==> config.mk <==
export PLATFORM = ihp-sg13g2
export DESIGN_NAME = lcd1602_sequencer
export DESIGN_NICKNAME = d
export VERILOG_FILES = /design/src/rtl/lcd1602_pkg.sv /design/src/rtl/lcd1602_fifo.sv /design/src/rtl/lcd1602_sequencer.sv
export SDC_FILE = /design/constraint.sdc
export NUM_CORES = 1
export LEC_CHECK = 0
export BUFFER_PORTS_ARGS = -buffer_cell sg13g2_buf_2
export CAP_MARGIN = 20
export CORE_ASPECT_RATIO = 2
export CORE_MARGIN = 25
export CORE_UTILIZATION = 35
export DETAILED_ROUTE_END_ITERATION = 8
export GPL_TIMING_DRIVEN = 0
export PLACE_DENSITY = 0.57
export SYNTH_ARGS = -nofsm -noshare
export SYNTH_HDL_FRONTEND = slang
export SYNTH_SLANG_ARGS = --single-unit
==> constraint.sdc <==
create_clock -name clk -period 1.38 [get_ports clk]
set_clock_uncertainty 0.05 [all_clocks]
set_input_delay 0.069 -clock clk [delete_from_list [all_inputs] [get_ports clk]]
set_output_delay 0.069 -clock clk [all_outputs]
set_load 0.005 [all_outputs]
==> src/rtl/lcd1602_pkg.sv <==
// lcd1602_pkg
// Shared definitions for the LCD1602 write sequencer: Z80 I/O port
// addresses, the FIFO entry layout, the sequencer FSM states and the bit
// positions inside the CPU status byte.
package lcd1602_pkg;

    // Z80 I/O port addresses (A[2:0])
    localparam logic [2:0] PORT_CMD = 3'b100;  // command write / status read
    localparam logic [2:0] PORT_DAT = 3'b101;  // data write

    // Status byte layout: {full, empty, busy, ovf, tmo, 0, level[1:0]}
    localparam int STAT_FULL  = 7;
    localparam int STAT_EMPTY = 6;
    localparam int STAT_BUSY  = 5;
    localparam int STAT_OVF   = 4;
    localparam int STAT_TMO   = 3;

    // One queued LCD transfer: register select plus the byte
    typedef struct packed {
        logic       rs;
        logic [7:0] data;
    } entry_t;

    typedef enum logic [2:0] {
        ST_IDLE,
        ST_W_SETUP,
        ST_W_E,
        ST_W_HOLD,
        ST_P_SETUP,
        ST_P_E,
        ST_P_HOLD,
        ST_P_GAP
    } state_t;

    function automatic int max4(input int a, input int b, input int c, input int d);
        int m;
        m = a;
        if (b > m) m = b;
        if (c > m) m = c;
        if (d > m) m = d;
        return m;
    endfunction

endpackage

==> src/rtl/lcd1602_fifo.sv <==
// lcd1602_fifo
// Synchronous FIFO of {rs, data} entries feeding the LCD sequencer.
// A push while full is rejected unless a pop happens in the same cycle,
// in which case both are honoured. Output data is first-word-fall-through.
// Ports:
//   clk, rst        clock, asynchronous active-low reset (flushes the FIFO)
//   push, push_data write request and entry
//   pop             read request (ignored when empty)
//   pop_data        entry at the head of the FIFO
//   full, empty     occupancy flags
//   level           number of stored entries (0..FIFO_DEPTH)
module lcd1602_fifo
    import lcd1602_pkg::*;
#(
    parameter int FIFO_DEPTH = 8
) (
    input  logic                          clk,
    input  logic                          rst,
    input  logic                          push,
    input  entry_t                        push_data,
    input  logic                          pop,
    output entry_t                        pop_data,
    output logic                          full,
    output logic                          empty,
    output logic [$clog2(FIFO_DEPTH):0]   level
);

    localparam int AW = $clog2(FIFO_DEPTH);
    localparam logic [AW:0] FULL_CNT = (AW + 1)'(FIFO_DEPTH);

    entry_t        mem [FIFO_DEPTH];
    logic [AW-1:0] wr_ptr;
    logic [AW-1:0] rd_ptr;
    logic [AW:0]   count;
    logic          do_push;
    logic          do_pop;

    assign full     = (count == FULL_CNT);
    assign empty    = (count == '0);
    assign level    = count;
    assign pop_data = mem[rd_ptr];

    // When full, the slot being written is the one being read out this cycle
    assign do_push  = push && (!full || pop);
    assign do_pop   = pop && !empty;

    // Pointers wrap naturally because the depth is a power of two
    always_ff @(posedge clk or negedge rst) begin
        if (!rst) begin
            wr_ptr <= '0;
            rd_ptr <= '0;
            count  <= '0;
        end else begin
            if (do_push) wr_ptr <= wr_ptr + 1'b1;
            if (do_pop)  rd_ptr <= rd_ptr + 1'b1;
            case ({do_push, do_pop})
                2'b10:   count <= count + 1'b1;
                2'b01:   count <= count - 1'b1;
                default: count <= count;
            endcase
        end
    end

    always_ff @(posedge clk) begin
        if (do_push) mem[wr_ptr] <= push_data;
    end

endmodule

==> src/rtl/lcd1602_sequencer.sv <==
// lcd1602_sequencer
// Autonomous HD44780/LCD1602 write sequencer on the Z80 I/O bus. The CPU
// writes command (port 4) and data (port 5) bytes which queue in a FIFO;
// the FSM writes each byte with proper E timing and then polls the busy
// flag (DB7) until the LCD is ready or the poll budget runs out.
// Ports:
//   clk, rst                 clock, asynchronous active-low reset
//   iorq_n, wr_n, rd_n, adr  Z80 control/address (asynchronous to clk)
//   cpu_d_in                 Z80 write data
//   cpu_d_out, cpu_d_oe      status byte and its bus drive enable
//   lcd_e, lcd_rs, lcd_rw    LCD control lines
//   lcd_d_out, lcd_d_oe      LCD data bus drive value and enable
//   lcd_d_in                 LCD data bus sampled value (busy flag on bit 7)
module lcd1602_sequencer
    import lcd1602_pkg::*;
#(
    parameter int FIFO_DEPTH = 8,
    parameter int T_AS       = 2,
    parameter int T_EPW      = 12,
    parameter int T_AH       = 2,
    parameter int T_GAP      = 4,
    parameter int POLL_MAX   = 255
) (
    input  logic       clk,
    input  logic       rst,
    input  logic       iorq_n,
    input  logic       wr_n,
    input  logic       rd_n,
    input  logic [2:0] adr,
    input  logic [7:0] cpu_d_in,
    output logic [7:0] cpu_d_out,
    output logic       cpu_d_oe,
    output logic       lcd_e,
    output logic       lcd_rs,
    output logic       lcd_rw,
    output logic [7:0] lcd_d_out,
    output logic       lcd_d_oe,
    input  logic [7:0] lcd_d_in
);

    localparam int LW    = $clog2(FIFO_DEPTH) + 1;
    localparam int CNT_W = $clog2(max4(T_AS, T_EPW, T_AH, T_GAP) + 1);
    localparam int PC_W  = $clog2(POLL_MAX + 1);

    // Bus strobe synchronisers: [0],[1] are the two sync flops, [2] is
    // the delayed copy used for edge detection.
    logic [2:0]    wr_sync;
    logic [2:0]    rd_sync;
    logic          wr_fall;
    logic          rd_fall;
    logic          rd_rise;
    logic          rd_is_status;
    logic          status_clear;

    logic          push;
    entry_t        push_data;
    logic          pop;
    entry_t        pop_data;
    logic          full;
    logic          empty;
    logic [LW-1:0] level;

    state_t        state;
    logic [CNT_W-1:0] cnt;
    logic [PC_W-1:0]  poll_cnt;
    logic          bf;
    logic          ovf;
    logic          tmo;
    logic          busy;
    logic [1:0]    lvl_sat;
    logic [7:0]    status;
    logic          unused_bits;

    assign unused_bits = ^lcd_d_in[6:0];

    always_ff @(posedge clk or negedge rst) begin
        if (!rst) begin
            wr_sync      <= '1;
            rd_sync      <= '1;
            rd_is_status <= 1'b0;
        end else begin
            wr_sync <= {wr_sync[1:0], iorq_n | wr_n};
            rd_sync <= {rd_sync[1:0], iorq_n | rd_n};
            // Remember whether this read cycle targeted the status port so
            // the clear does not depend on the address after RD goes away.
            if (rd_fall) rd_is_status <= (adr == PORT_CMD);
        end
    end

    assign wr_fall      = wr_sync[2] & ~wr_sync[1];
    assign rd_fall      = rd_sync[2] & ~rd_sync[1];
    assign rd_rise      = ~rd_sync[2] & rd_sync[1];
    assign status_clear = rd_rise & rd_is_status;

    assign push           = wr_fall && ((adr == PORT_CMD) || (adr == PORT_DAT));
    assign push_data.rs   = (adr == PORT_DAT);
    assign push_data.data = cpu_d_in;
    assign pop            = (state == ST_IDLE) && !empty;

    lcd1602_fifo #(
        .FIFO_DEPTH (FIFO_DEPTH)
    ) u_fifo (
        .clk       (clk),
        .rst       (rst),
        .push      (push),
        .push_data (push_data),
        .pop       (pop),
        .pop_data  (pop_data),
        .full      (full),
        .empty     (empty),
        .level     (level)
    );

    // Sticky overflow; a set in the same cycle as a clear wins
    always_ff @(posedge clk or negedge rst) begin
        if (!rst) begin
            ovf <= 1'b0;
        end else begin
            if (status_clear) ovf <= 1'b0;
            if (push && full && !pop) ovf <= 1'b1;
        end
    end

    // Status port
    assign busy    = (state != ST_IDLE);
    assign lvl_sat = (level > LW'(3)) ? 2'b11 : level[1:0];

    always_comb begin
        status             = 8'h00;
        status[STAT_FULL]  = full;
        status[STAT_EMPTY] = empty;
        status[STAT_BUSY]  = busy;
        status[STAT_OVF]   = ovf;
        status[STAT_TMO]   = tmo;
        status[1:0]        = lvl_sat;
    end

    assign cpu_d_oe  = ~iorq_n & ~rd_n & (adr == PORT_CMD);
    assign cpu_d_out = cpu_d_oe ? status : 8'h00;

    // Sequencer: every phase loads cnt with its length minus one and
    // advances when it reaches zero.
    always_ff @(posedge clk or negedge rst) begin
        if (!rst) begin
            state     <= ST_IDLE;
            cnt       <= '0;
            poll_cnt  <= '0;
            bf        <= 1'b0;
            tmo       <= 1'b0;
            lcd_e     <= 1'b0;
            lcd_rs    <= 1'b0;
            lcd_rw    <= 1'b0;
            lcd_d_oe  <= 1'b0;
            lcd_d_out <= 8'h00;
        end else begin
            if (status_clear) tmo <= 1'b0;
            case (state)
                ST_IDLE: begin
                    if (pop) begin
                        lcd_rs    <= pop_data.rs;
                        lcd_d_out <= pop_data.data;
                        lcd_rw    <= 1'b0;
                        lcd_d_oe  <= 1'b1;
                        cnt       <= CNT_W'(T_AS - 1);
                        state     <= ST_W_SETUP;
                    end
                end
                ST_W_SETUP: begin
                    if (cnt == '0) begin
                        lcd_e <= 1'b1;
                        cnt   <= CNT_W'(T_EPW - 1);
                        state <= ST_W_E;
                    end else begin
                        cnt <= cnt - 1'b1;
                    end
                end
                ST_W_E: begin
                    if (cnt == '0) begin
                        lcd_e <= 1'b0;
                        cnt   <= CNT_W'(T_AH - 1);
                        state <= ST_W_HOLD;
                    end else begin
                        cnt <= cnt - 1'b1;
                    end
                end
                ST_W_HOLD: begin
                    if (cnt == '0) begin
                        // Release the bus in the same cycle RW turns to read
                        lcd_d_oe <= 1'b0;
                        lcd_rs   <= 1'b0;
                        lcd_rw   <= 1'b1;
                        poll_cnt <= '0;
                        cnt      <= CNT_W'(T_AS - 1);
                        state    <= ST_P_SETUP;
                    end else begin
                        cnt <= cnt - 1'b1;
                    end
                end
                ST_P_SETUP: begin
                    if (cnt == '0) begin
                        lcd_e <= 1'b1;
                        cnt   <= CNT_W'(T_EPW - 1);
                        state <= ST_P_E;
                    end else begin
                        cnt <= cnt - 1'b1;
                    end
                end
                ST_P_E: begin
                    if (cnt == '0) begin
                        bf    <= lcd_d_in[7];
                        lcd_e <= 1'b0;
                        cnt   <= CNT_W'(T_AH - 1);
                        state <= ST_P_HOLD;
                    end else begin
                        cnt <= cnt - 1'b1;
                    end
                end
                ST_P_HOLD: begin
                    if (cnt == '0) begin
                        if (!bf) begin
                            lcd_rw <= 1'b0;
                            state  <= ST_IDLE;
                        end else if (poll_cnt == PC_W'(POLL_MAX - 1)) begin
                            // This was poll number POLL_MAX: give up
                            tmo    <= 1'b1;
                            lcd_rw <= 1'b0;
                            state  <= ST_IDLE;
                        end else begin
                            poll_cnt <= poll_cnt + 1'b1;
                            cnt      <= CNT_W'(T_GAP - 1);
                            state    <= ST_P_GAP;
                        end
                    end else begin
                        cnt <= cnt - 1'b1;
                    end
                end
                ST_P_GAP: begin
                    if (cnt == '0) begin
                        cnt   <= CNT_W'(T_AS - 1);
                        state <= ST_P_SETUP;
                    end else begin
                        cnt <= cnt - 1'b1;
                    end
                end
                default: begin
                    lcd_e    <= 1'b0;
                    lcd_rw   <= 1'b0;
                    lcd_d_oe <= 1'b0;
                    state    <= ST_IDLE;
                end
            endcase
        end
    end

endmodule
==> results.sh, run 1 <==
export IMPL_status="complete, but fails checks"
export IMPL_violations="max-fanout violations"
export IMPL_num_io_pins=45
export IMPL_final_area_um2=13600
export IMPL_syn_area_um2=10400
export IMPL_path_class="register to register"
export IMPL_antenna_left=0
export IMPL_numPortBuffers=28
export IMPL_clock_path_buffers=3
export IMPL_relSlewSlack_pct=87.6
export IMPL_holdPathStages=6
export IMPL_gp_congestion=0.499
export IMPL_insertion_delay_ps=360
export IMPL_drt_wl_total_um=19700
export IMPL_num_vias=4072
export IMPL_layout_commonest_cell="dfrbpq_1"
export IMPL_htreeDepth=5
export IMPL_start_util_pct=35.5
export IMPL_first_pass_iters=6
export IMPL_power_per_cell_area_nw_per_um2=1040
export IMPL_synth_xor_area_share_pct=1.40
export IMPL_wl_per_cell_um=28.5
export IMPL_slew_viol_final=0
export IMPL_grt_usage_pct=5.47
export IMPL_cts_sinks=119
export IMPL_worstPathArrival_ps=1530
export IMPL_final_nets=708
export IMPL_synth_simple_area_share_pct=12.5
export IMPL_grt_pass1_vias=4356
export IMPL_worstSetupStartpointType="register"
export IMPL_fin_crit_ps=1340
export IMPL_p_leak_uw=1.08
export IMPL_rsz0062_at_grt="true"
export IMPL_yosys_warnings=1
export IMPL_final_cell_mix="dfrbpq_1, mux2_1, tiehi, buf_1, buf_2"
export IMPL_path_max_fanout=8
export IMPL_synth_avg_cell_area_um2=21.8
export IMPL_period_share_pct=96.9
export IMPL_max_slew_worst_pin_slew_ps=311
export IMPL_tap_cell_count=0
export IMPL_yosys_top_cells_area="dfrbpq_1, mux2_1, mux4_1"
export IMPL_ff2ff_path_depth=8
export IMPL_reg2reg_slack_ps=40
export IMPL_die_area_um2=50400
export IMPL_ir_drop_v=0.0143
export IMPL_finalSetupViolations=0
export IMPL_hpwl_um=13800
export IMPL_core_um2=29300
export IMPL_maxCapViolations=0
export IMPL_first_iter_violations=176
export IMPL_synth_comb_area_leader="multiplexers"
export IMPL_cts_tree="done"
export IMPL_drt_vias_per_instance=5.89
export IMPL_r2r_start="state[1]"
export IMPL_drc=0
export IMPL_dpl_cell_area_um2=11400
export IMPL_synth_top_area_share_pct=56.2
export IMPL_synth_distinct_cells=36
export IMPL_metal4WireLength_um=223
export IMPL_grt_max_degree=17
export IMPL_rows=64
export IMPL_cp_data_required_time_ps=1570
export IMPL_metal3_length_um=8750
export IMPL_chipWidth_um=172
export IMPL_fp_dieH_um=294
export IMPL_numCtsBuffers=49
export IMPL_yosysSeqAreaShare_pct=56.2
export IMPL_synthToLayoutAreaGrowth_pct=31.2
export IMPL_drive_above_1_share_pct=20.5
export IMPL_grt_pass1_wl_um=30200
export IMPL_synthMuxAreaShare_pct=19.9
export IMPL_timing_fmax_ghz=0.748
export IMPL_clkSlewWorstSetupHoldPaths_ps=20
export IMPL_hold_path_class="primary input to register"
export IMPL_synth_area_leader_cell="dfrbpq_1"
export IMPL_overflow=0
export IMPL_wl_metal2_um=10700
export IMPL_finalHoldViolCount=0
export IMPL_min_to="ovf"
export IMPL_yosys_register_bits=119
export IMPL_r2r_end="u_fifo.mem[3][2]"
export IMPL_synth_compound_gate_area_share_pct=5.23
export IMPL_synth_cells=475
export IMPL_whs_ps=85.6
export IMPL_drv_fanout=1
export IMPL_end_kind="register"
export IMPL_fillers=1679
export IMPL_root_buffer="buf_8"
export IMPL_antenna_found_initial=0
export IMPL_num_antenna_cells=0
export IMPL_min_from="adr[1]"
==> what timing repair did <==
item | CTS | global route
pin swaps | 5 | 8
hold buffers | 16 | 0
gates cloned | 0 | 0
hold endpoints to repair | 69 | 0
setup buffers | 11 | 10
resized for setup | 43 | 18
endpoints found under the setup margin | 86 | 85
==> worst max-delay path: stages (launching register included) <==
cell	delay (ps)
dfrbpq_2	190
or3_1	180
and4_2	130
nand3b_1	160
buf_2	120
nor2_2	60
buf_8	90
buf_16	80
mux2_1	150
==> logic make-up (layout without fill, tap and decap cells) <==
group,count (synthesis),after routing
AND/OR/NAND/NOR,139,139
flip-flops,119,119
multiplexers,94,94
buffers and inverters,56,201
AO/OA/AOI/OAI,55,55
XOR/XNOR,10,10
other,2,73
==> per-stage QoR <==
stage	total power (uW)	setup WS, ps	std cells	utilization, %	TNS (ps)
after floorplan	8460	11.3	546	-	0
after global placement	9160	-111	574	38.1	-4630
after detailed placement	9310	-437	603	38.8	-22970
after CTS	14200	0.484	684	46.1	0
after global routing	14800	-32.8	691	46.5	-220
final	14200	42.6	691	46.5	0
==> metal layers <==
layer,vias up,GRT usage [%],share of wire [%]
Metal1,2148,-,-
Metal2,1878,13.7,55
Metal3,46,8.71,44
Metal4,0,0,1.1
Metal5,-,0,0
==> power by group <==
group | internal (uW) | switching (uW) | total [uW]
clock network | 3450 | 1350 | 4790
registers | 6030 | 363 | 6400
logic | 1640 | 1370 | 3010
==> cells in the mapped netlist (all sizes together) <==
cell	count
or2	2
nor4	4
nand3b	4
xnor2	7
nand3	12
a21oi	30
nand2b	10
nor2	30
nand2	20
and3	2
nand4	4
buf	44
a22oi	5
and2	7
tielo	1
or3	1
nor3	21
mux4	18
nor2b	16
inv	12
dfrbpq	119
a221oi	3
o21ai	12
xor2	3
or4	3
tiehi	1
and4	3
a21o	5
mux2	76
==> state kept, by name, summed over array words and instances (netlist names) <==
| signal | count |
|---|---|
| wr_sync | 3 |
| cnt | 4 |
| u_fifo.mem | 72 |
| ovf | 1 |
| lcd_rs | 1 |
| u_fifo.level | 4 |
| bf | 1 |
| rd_is_status | 1 |
| tmo | 1 |
| lcd_rw | 1 |
| lcd_e | 1 |
| poll_cnt | 8 |
| lcd_d_out | 8 |
| lcd_d_oe | 1 |
| state | 3 |
| u_fifo.rd_ptr | 3 |
| u_fifo.wr_ptr | 3 |
| rd_sync | 3 |
==> worst max-delay path by stage <==
stage	startpoint	cells after the start	slack, ps	to
finish	state[1]	8	40	u_fifo.mem[3][2]
CTS	state[0]	9	0.5	u_fifo.mem[3][8]
floorplan	state[1]	9	10	u_fifo.mem[1][8]
global placement	state[1]	9	-110	u_fifo.mem[1][4]
global route	state[1]	8	-30	u_fifo.mem[3][2]
detailed placement	state[1]	10	-440	u_fifo.mem[1][4]
==> cell type report <==
cell class	instances	area (um2)	area share (%)
tie cells	73	530	3.89
clock buffers	49	1500	11.0
repair buffers	94	1160	8.52
inverters	12	65.3	0.480
clock inverters	9	49.0	0.360
multi-input cells	298	4120	30.2
plain buffers	37	348	2.56
flip-flops and latches	119	5840	42.9
Power figures use the tool's default switching activity.
==> inputs of run 2 (changes only) <==
--- a/config.mk
+++ b/config.mk
@@ -13,6 +13,7 @@
 export DETAILED_ROUTE_END_ITERATION = 8
 export GPL_TIMING_DRIVEN = 0
 export PLACE_DENSITY = 0.57
+export SETUP_SLACK_MARGIN = 0.2
 export SYNTH_ARGS = -nofsm -noshare
 export SYNTH_HDL_FRONTEND = slang
 export SYNTH_SLANG_ARGS = --single-unit
==> run 2 against run 1 <==
The flow finishes with violations (max-fanout violations, negative setup slack); sequential power barely moved; utilization rose by 4.2 points; worst setup slack got worse by 150 ps; final cell count rose by 8.0%; sequential share of layout area fell by 3.6 points; flip-flop and latch count did not move; combinational power rose by 35%; critical endpoint is now u_fifo.mem[3][0]; cell area rose by 9.1%.
==> results.sh, run 2 (synthesis gave the netlist of run 1 again) <==
export IMPL_status="complete, but fails checks"
export IMPL_violations="max-fanout violations, negative setup slack"
export IMPL_final_nets=763
export IMPL_cp_common_cell="buf_8"
export IMPL_drt_wl_total_um=21300
export IMPL_core_um2=29300
export IMPL_wl_per_cell_um=28.5
export IMPL_insertion_delay_ps=360
export IMPL_setup_ws_ps=-112
export IMPL_p_total_uw=15200
export IMPL_fillers=1562
export IMPL_drt_vias_per_instance=5.83
export IMPL_final_cell_mix="dfrbpq_1, mux2_1, tiehi, buf_8, buf_1"
export IMPL_drive_above_1_share_pct=28.8
export IMPL_period_share_pct=108
export IMPL_power_per_cell_area_nw_per_um2=1030
export IMPL_antenna_left=0
export IMPL_relSlewSlack_pct=88.0
export IMPL_drv_fanout=1
export IMPL_finalHoldViolCount=0
export IMPL_num_vias=4350
export IMPL_num_io_pins=45
export IMPL_start_util_pct=35.5
export IMPL_cp_slowest_cell="dfrbpq_2"
export IMPL_whs_ps=84.8
export IMPL_ff2ff_path_depth=11
export IMPL_slew_viol_final=0
export IMPL_path_class="register to register"
export IMPL_gp_congestion=0.503
export IMPL_root_buffer="buf_8"
export IMPL_grt_max_degree=17
export IMPL_hold_path_class="primary input to register"
export IMPL_first_pass_iters=5
export IMPL_worstPathArrival_ps=1680
export IMPL_clock_path_buffers=3
export IMPL_die_area_um2=50400
export IMPL_layout_commonest_cell="dfrbpq_1"
export IMPL_timing_fmax_ghz=0.670
export IMPL_p_leak_uw=1.04
export IMPL_grt_pass1_vias=4434
export IMPL_cp_data_required_time_ps=1570
export IMPL_first_iter_violations=238
export IMPL_ir_drop_v=0.0233
export IMPL_maxCapViolations=0
export IMPL_rows=64
export IMPL_chipWidth_um=172
export IMPL_tap_cell_count=0
export IMPL_hpwl_um=14100
export IMPL_drc=0
export IMPL_htreeDepth=5
export IMPL_largest_reg_flops=72
export IMPL_fin_crit_ps=1490
export IMPL_clkSlewWorstSetupHoldPaths_ps=20
export IMPL_rsz0062_at_grt="true"
export IMPL_overflow=0
export IMPL_antenna_found_initial=0
export IMPL_top_register="u_fifo.mem"
export IMPL_cts_sinks=119
export IMPL_worstSetupStartpointType="register"
export IMPL_reg_top3="u_fifo.mem (72), lcd_d_out (8), poll_cnt (8)"
export IMPL_crit_chain="buf_8, or3_1, buf_8, and4_1, buf_8, nand3b_1, buf_2, nor2_2, buf_8, buf_16, mux2_1"
export IMPL_fp_dieH_um=294
export IMPL_holdPathStages=6
export IMPL_path_max_fanout=8
export IMPL_num_antenna_cells=0
export IMPL_numCtsBuffers=49
export IMPL_synthToLayoutAreaGrowth_pct=43.1
export IMPL_numPortBuffers=28
export IMPL_slowest_delay_ps=180
export IMPL_grt_pass1_wl_um=31600
export IMPL_end_kind="register"
export IMPL_grt_usage_pct=5.73
export IMPL_max_slew_worst_pin_slew_ps=300
export IMPL_finalSetupViolations=72
export IMPL_cts_tree="done"
[run 2: cell types whose count changed in the layout (fill, tap and decap cells not counted), moves of 4 or more]
cell and change:
a21oi_1 -7, a21oi_2 +7, buf_1 +13, buf_16 +8
buf_2 +11, buf_8 +25, nand2_1 -6, nand2_2 +6
nor2_1 -4, nor2_2 +4, nor3_1 -4, nor3_2 +4
[run 2: report_power, final]
group	switching [uW]	internal, uW
registers	332	6040
logic	1670	2380
clock network	1360	3450
total	3360	11900
[run 2: layout make-up]
class / instances / area, um2 / area share, %
inverter: 12 / 68.9 / 0.464
tie: 73 / 530 / 3.57
clock inverter: 9 / 49.0 / 0.330
multi-input combinational: 298 / 4230 / 28.5
buffer: 44 / 601 / 4.04
sequential: 119 / 5850 / 39.4
timing repair buffer: 142 / 2020 / 13.6
clock buffer: 49 / 1500 / 10.1
[run 2: path summary, 6_finish.rpt]
check                            from               end  slack, ps
setup / recovery             state[1]  u_fifo.mem[3][0]       -110
hold reg to reg            rd_sync[0]        rd_sync[1]        140
setup reg to reg             state[1]  u_fifo.mem[3][0]       -110
min in group asynchronous         rst  u_fifo.rd_ptr[2]         90
max in group asynchronous         rst        rd_sync[2]        620
hold / removal                 adr[2]  u_fifo.wr_ptr[0]         80
[run 2: layer usage]
metal | GRT usage (%) | routed length, um
Metal5 | 0 | 67
Metal4 | 0 | 476
Metal3 | 8.09 | 8460
Metal2 | 15.6 | 12300
[run 2: timing repair]
item / in CTS / in global routing
resized for setup: 98 / 70
setup buffers: 38 / 35
pin swaps: 21 / 36
cloned: 0 / 0
hold buffers: 12 / 1
setup endpoints to repair: 108 / 112
endpoints found under the hold margin: 68 / 8
[run 2: per-stage QoR]
| stage | cells | utilization, % | cell area [um2] | TNS, ps | setup slack, ps |
|---|---|---|---|---|---|
| finish | 746 | 50.8 | 14900 | -5000 | -112 |
| global route | 746 | 50.8 | 14900 | -9730 | -177 |
| CTS | 710 | 48.4 | 14200 | -3830 | -96.5 |
| detailed placement | 602 | 38.9 | 11400 | -22290 | -427 |
| global placement | 574 | 38.3 | 11200 | -2830 | -107 |
| floorplan | 546 | - | 10900 | 0 | 14.6 |
[run 2: worst max-delay path: cells and delay by family, from the launching register on]
kind          cells  cell delay [ps]
buf+inv           6              540
simple gates      4              450
flops             1              180
mux               1              160
==> inputs of run 3 (changes only) <==
--- a/config.mk
+++ b/config.mk
@@ -12,7 +12,7 @@
 export CORE_UTILIZATION = 35
 export DETAILED_ROUTE_END_ITERATION = 8
 export GPL_TIMING_DRIVEN = 0
-export PLACE_DENSITY = 0.57
+export PLACE_DENSITY_LB_ADDON = 0.12
 export SETUP_SLACK_MARGIN = 0.2
 export SYNTH_ARGS = -nofsm -noshare
 export SYNTH_HDL_FRONTEND = slang
==> run 3 against run 2 <==
Critical path type unchanged; sequential share of layout area rose by 0.41 points; critical endpoint is now u_fifo.mem[1][5]; largest cell class unchanged; final cell count is 0.67% lower; clock-buffer cell count is the same; total power is 1.7% lower; the run still ends with max-fanout violations, negative setup slack unresolved; maximum frequency down 1.3%; worst setup slack worse by 20 ps; via count down 2.5%; sequential power barely moved; largest power group unchanged; hold slack worse by 11 ps; critical path depth is 1 lower; combinational power fell by 5.7%.
==> results.sh, run 3 (synthesis gave the netlist of run 1 again) <==
export IMPL_worstSetupStartpointType="register"
export IMPL_first_iter_violations=202
export IMPL_synthToLayoutAreaGrowth_pct=41.6
export IMPL_worstPathArrival_ps=1710
export IMPL_grt_pass1_wl_um=31300
export IMPL_path_class="register to register"
export IMPL_start_util_pct=35.5
export IMPL_violations="max-fanout violations, negative setup slack"
export IMPL_overflow=0
export IMPL_cts_sinks=119
export IMPL_ff2ff_path_depth=10
export IMPL_timing_fmax_ghz=0.661
export IMPL_die_area_um2=50400
export IMPL_drive_above_1_share_pct=26.0
export IMPL_ir_drop_v=0.0107
export IMPL_grt_usage_pct=5.74
export IMPL_reg_top3="u_fifo.mem (72), lcd_d_out (8), poll_cnt (8)"
export IMPL_relSlewSlack_pct=88.0
export IMPL_num_vias=4241
export IMPL_cts_tree="done"
export IMPL_antenna_found_initial=0
export IMPL_clock_path_buffers=3
export IMPL_setup_ws_ps=-132
export IMPL_power_frac_comb_pct=25.5
export IMPL_largest_reg_flops=72
export IMPL_r2r_end="u_fifo.mem[1][5]"
export IMPL_switching_share_pct=22.0
export IMPL_topRoutingLayerUsed="Metal4"
export IMPL_hold_path_class="primary input to register"
export IMPL_drt_wl_total_um=20900
export IMPL_grt_max_degree=17
export IMPL_grt_pass1_vias=4422
export IMPL_core_um2=29300
export IMPL_min_from="adr[2]"
export IMPL_numCtsBuffers=49
export IMPL_p_sw_uw=3300
export IMPL_fillers=1606
export IMPL_metal4WireLength_um=317
export IMPL_fin_crit_ps=1510
export IMPL_cp_data_required_time_ps=1570
export IMPL_p_int_uw=11700
export IMPL_max_slew_worst_pin_slew_ps=300
export IMPL_period_share_pct=110
export IMPL_drv_fanout=1
export IMPL_numPortBuffers=28
export IMPL_rsz0062_at_grt="true"
export IMPL_chipWidth_um=172
export IMPL_rows=64
export IMPL_top_register="u_fifo.mem"
export IMPL_layout_commonest_cell="dfrbpq_1"
export IMPL_htreeDepth=5
export IMPL_reg2reg_slack_ps=-130
export IMPL_r2r_start="state[1]"
export IMPL_fp_dieH_um=294
export IMPL_tap_cell_count=0
export IMPL_finalSetupViolations=72
export IMPL_root_buffer="buf_8"
export IMPL_pwr_share_clk_pct=32.1
export IMPL_p_leak_uw=1.04
export IMPL_status="complete, but fails checks"
export IMPL_wl_per_cell_um=28.2
export IMPL_drt_vias_per_instance=5.72
export IMPL_final_cell_mix="dfrbpq_1, mux2_1, tiehi, buf_1, buf_8"
export IMPL_num_antenna_cells=0
export IMPL_final_util_pct=50.2
export IMPL_end_kind="register"
export IMPL_holdPathStages=6
export IMPL_hpwl_um=14300
export IMPL_finalHoldViolCount=0
export IMPL_metal3_length_um=8810
export IMPL_final_nets=758
export IMPL_whs_ps=73.9
export IMPL_maxCapViolations=0
export IMPL_num_io_pins=45
export IMPL_min_to="u_fifo.wr_ptr[0]"
export IMPL_slew_viol_final=0
export IMPL_preCtsSetupSlack_ps=-461
export IMPL_clkSlewWorstSetupHoldPaths_ps=20
export IMPL_insertion_delay_ps=370
export IMPL_gp_congestion=0.511
export IMPL_first_pass_iters=4
export IMPL_path_max_fanout=8
export IMPL_drc=0
export IMPL_seq_power_share_pct=42.4
export IMPL_antenna_left=0
export IMPL_power_per_cell_area_nw_per_um2=1020
export IMPL_wl_metal2_um=11800
run 3: cell count changes in the layout (fill, tap and decap cells not counted), moves of 3 or more:
cell,change
buf_1,+6
buf_2,-10
nor3_2,-3
a21oi_1,+3
nor3_1,+3
a21oi_2,-3
run 3: critical path: stages, from the launching register on:
cell and delay [ps]:
dfrbpq_2 180, buf_8 70, or3_1 160, buf_8 90
and4_1 90, buf_8 80, nand3b_1 180, nor3_2 130
buf_8 110, buf_16 80, mux2_1 160
run 3: area by class of cell:
class	instances	area [um2]	area share (%)
buffer	44	573	3.90
clock buffer	49	1500	10.2
clock inverter	9	49.0	0.333
inverter	12	65.3	0.444
multi-input combinational	298	4190	28.5
sequential	119	5850	39.8
tie	73	530	3.60
timing repair buffer	137	1940	13.2
run 3: timing repair:
item / 4_1_cts / 5_1_grt
setup endpoints to repair: 108 / 116
gates resized for setup: 85 / 63
endpoints found under the hold margin: 69 / 8
hold buffers: 14 / 1
setup buffers: 37 / 28
pin swaps: 17 / 28
run 3: per-stage QoR:
stage	instance area, um2	setup TNS, ps	std cells	total power, uW
after global routing	14700	-13410	741	15600
after floorplan	10900	0	546	8470
after CTS	14100	-5960	712	14500
after detailed placement	11400	-23950	603	9360
final	14700	-6160	741	15000
after global placement	11200	-4370	574	9210
run 3: power by group through the flow:
stage	registers, uW	clock network (uW)	logic [uW]
2_1_floorplan	6280	0	2190
3_3_place_gp	6360	0	2850
3_5_place_dp	6370	0	2990
4_1_cts	6330	4860	3350
5_1_grt	6420	5030	4130
6_report	6340	4810	3820
run 3: how the worst max path moves through the flow:
| stage | slack (ps) | start | to | cells after the start |
|---|---|---|---|---|
| after floorplan | 10 | state[1] | u_fifo.mem[1][8] | 9 |
| after global placement | -150 | state[1] | u_fifo.mem[1][1] | 9 |
| after detailed placement | -460 | state[1] | u_fifo.mem[1][5] | 10 |
| after CTS | -160 | state[1] | u_fifo.mem[1][6] | 10 |
| after global routing | -240 | state[1] | u_fifo.mem[5][4] | 12 |
| final | -130 | state[1] | u_fifo.mem[1][5] | 10 |
run 3: metal layers:
metal	track usage, %	up-vias
Metal2	14.5	1945
Metal3	8.93	42
Metal4	0.0356	0
Metal5	0	-
Metal1	-	2254
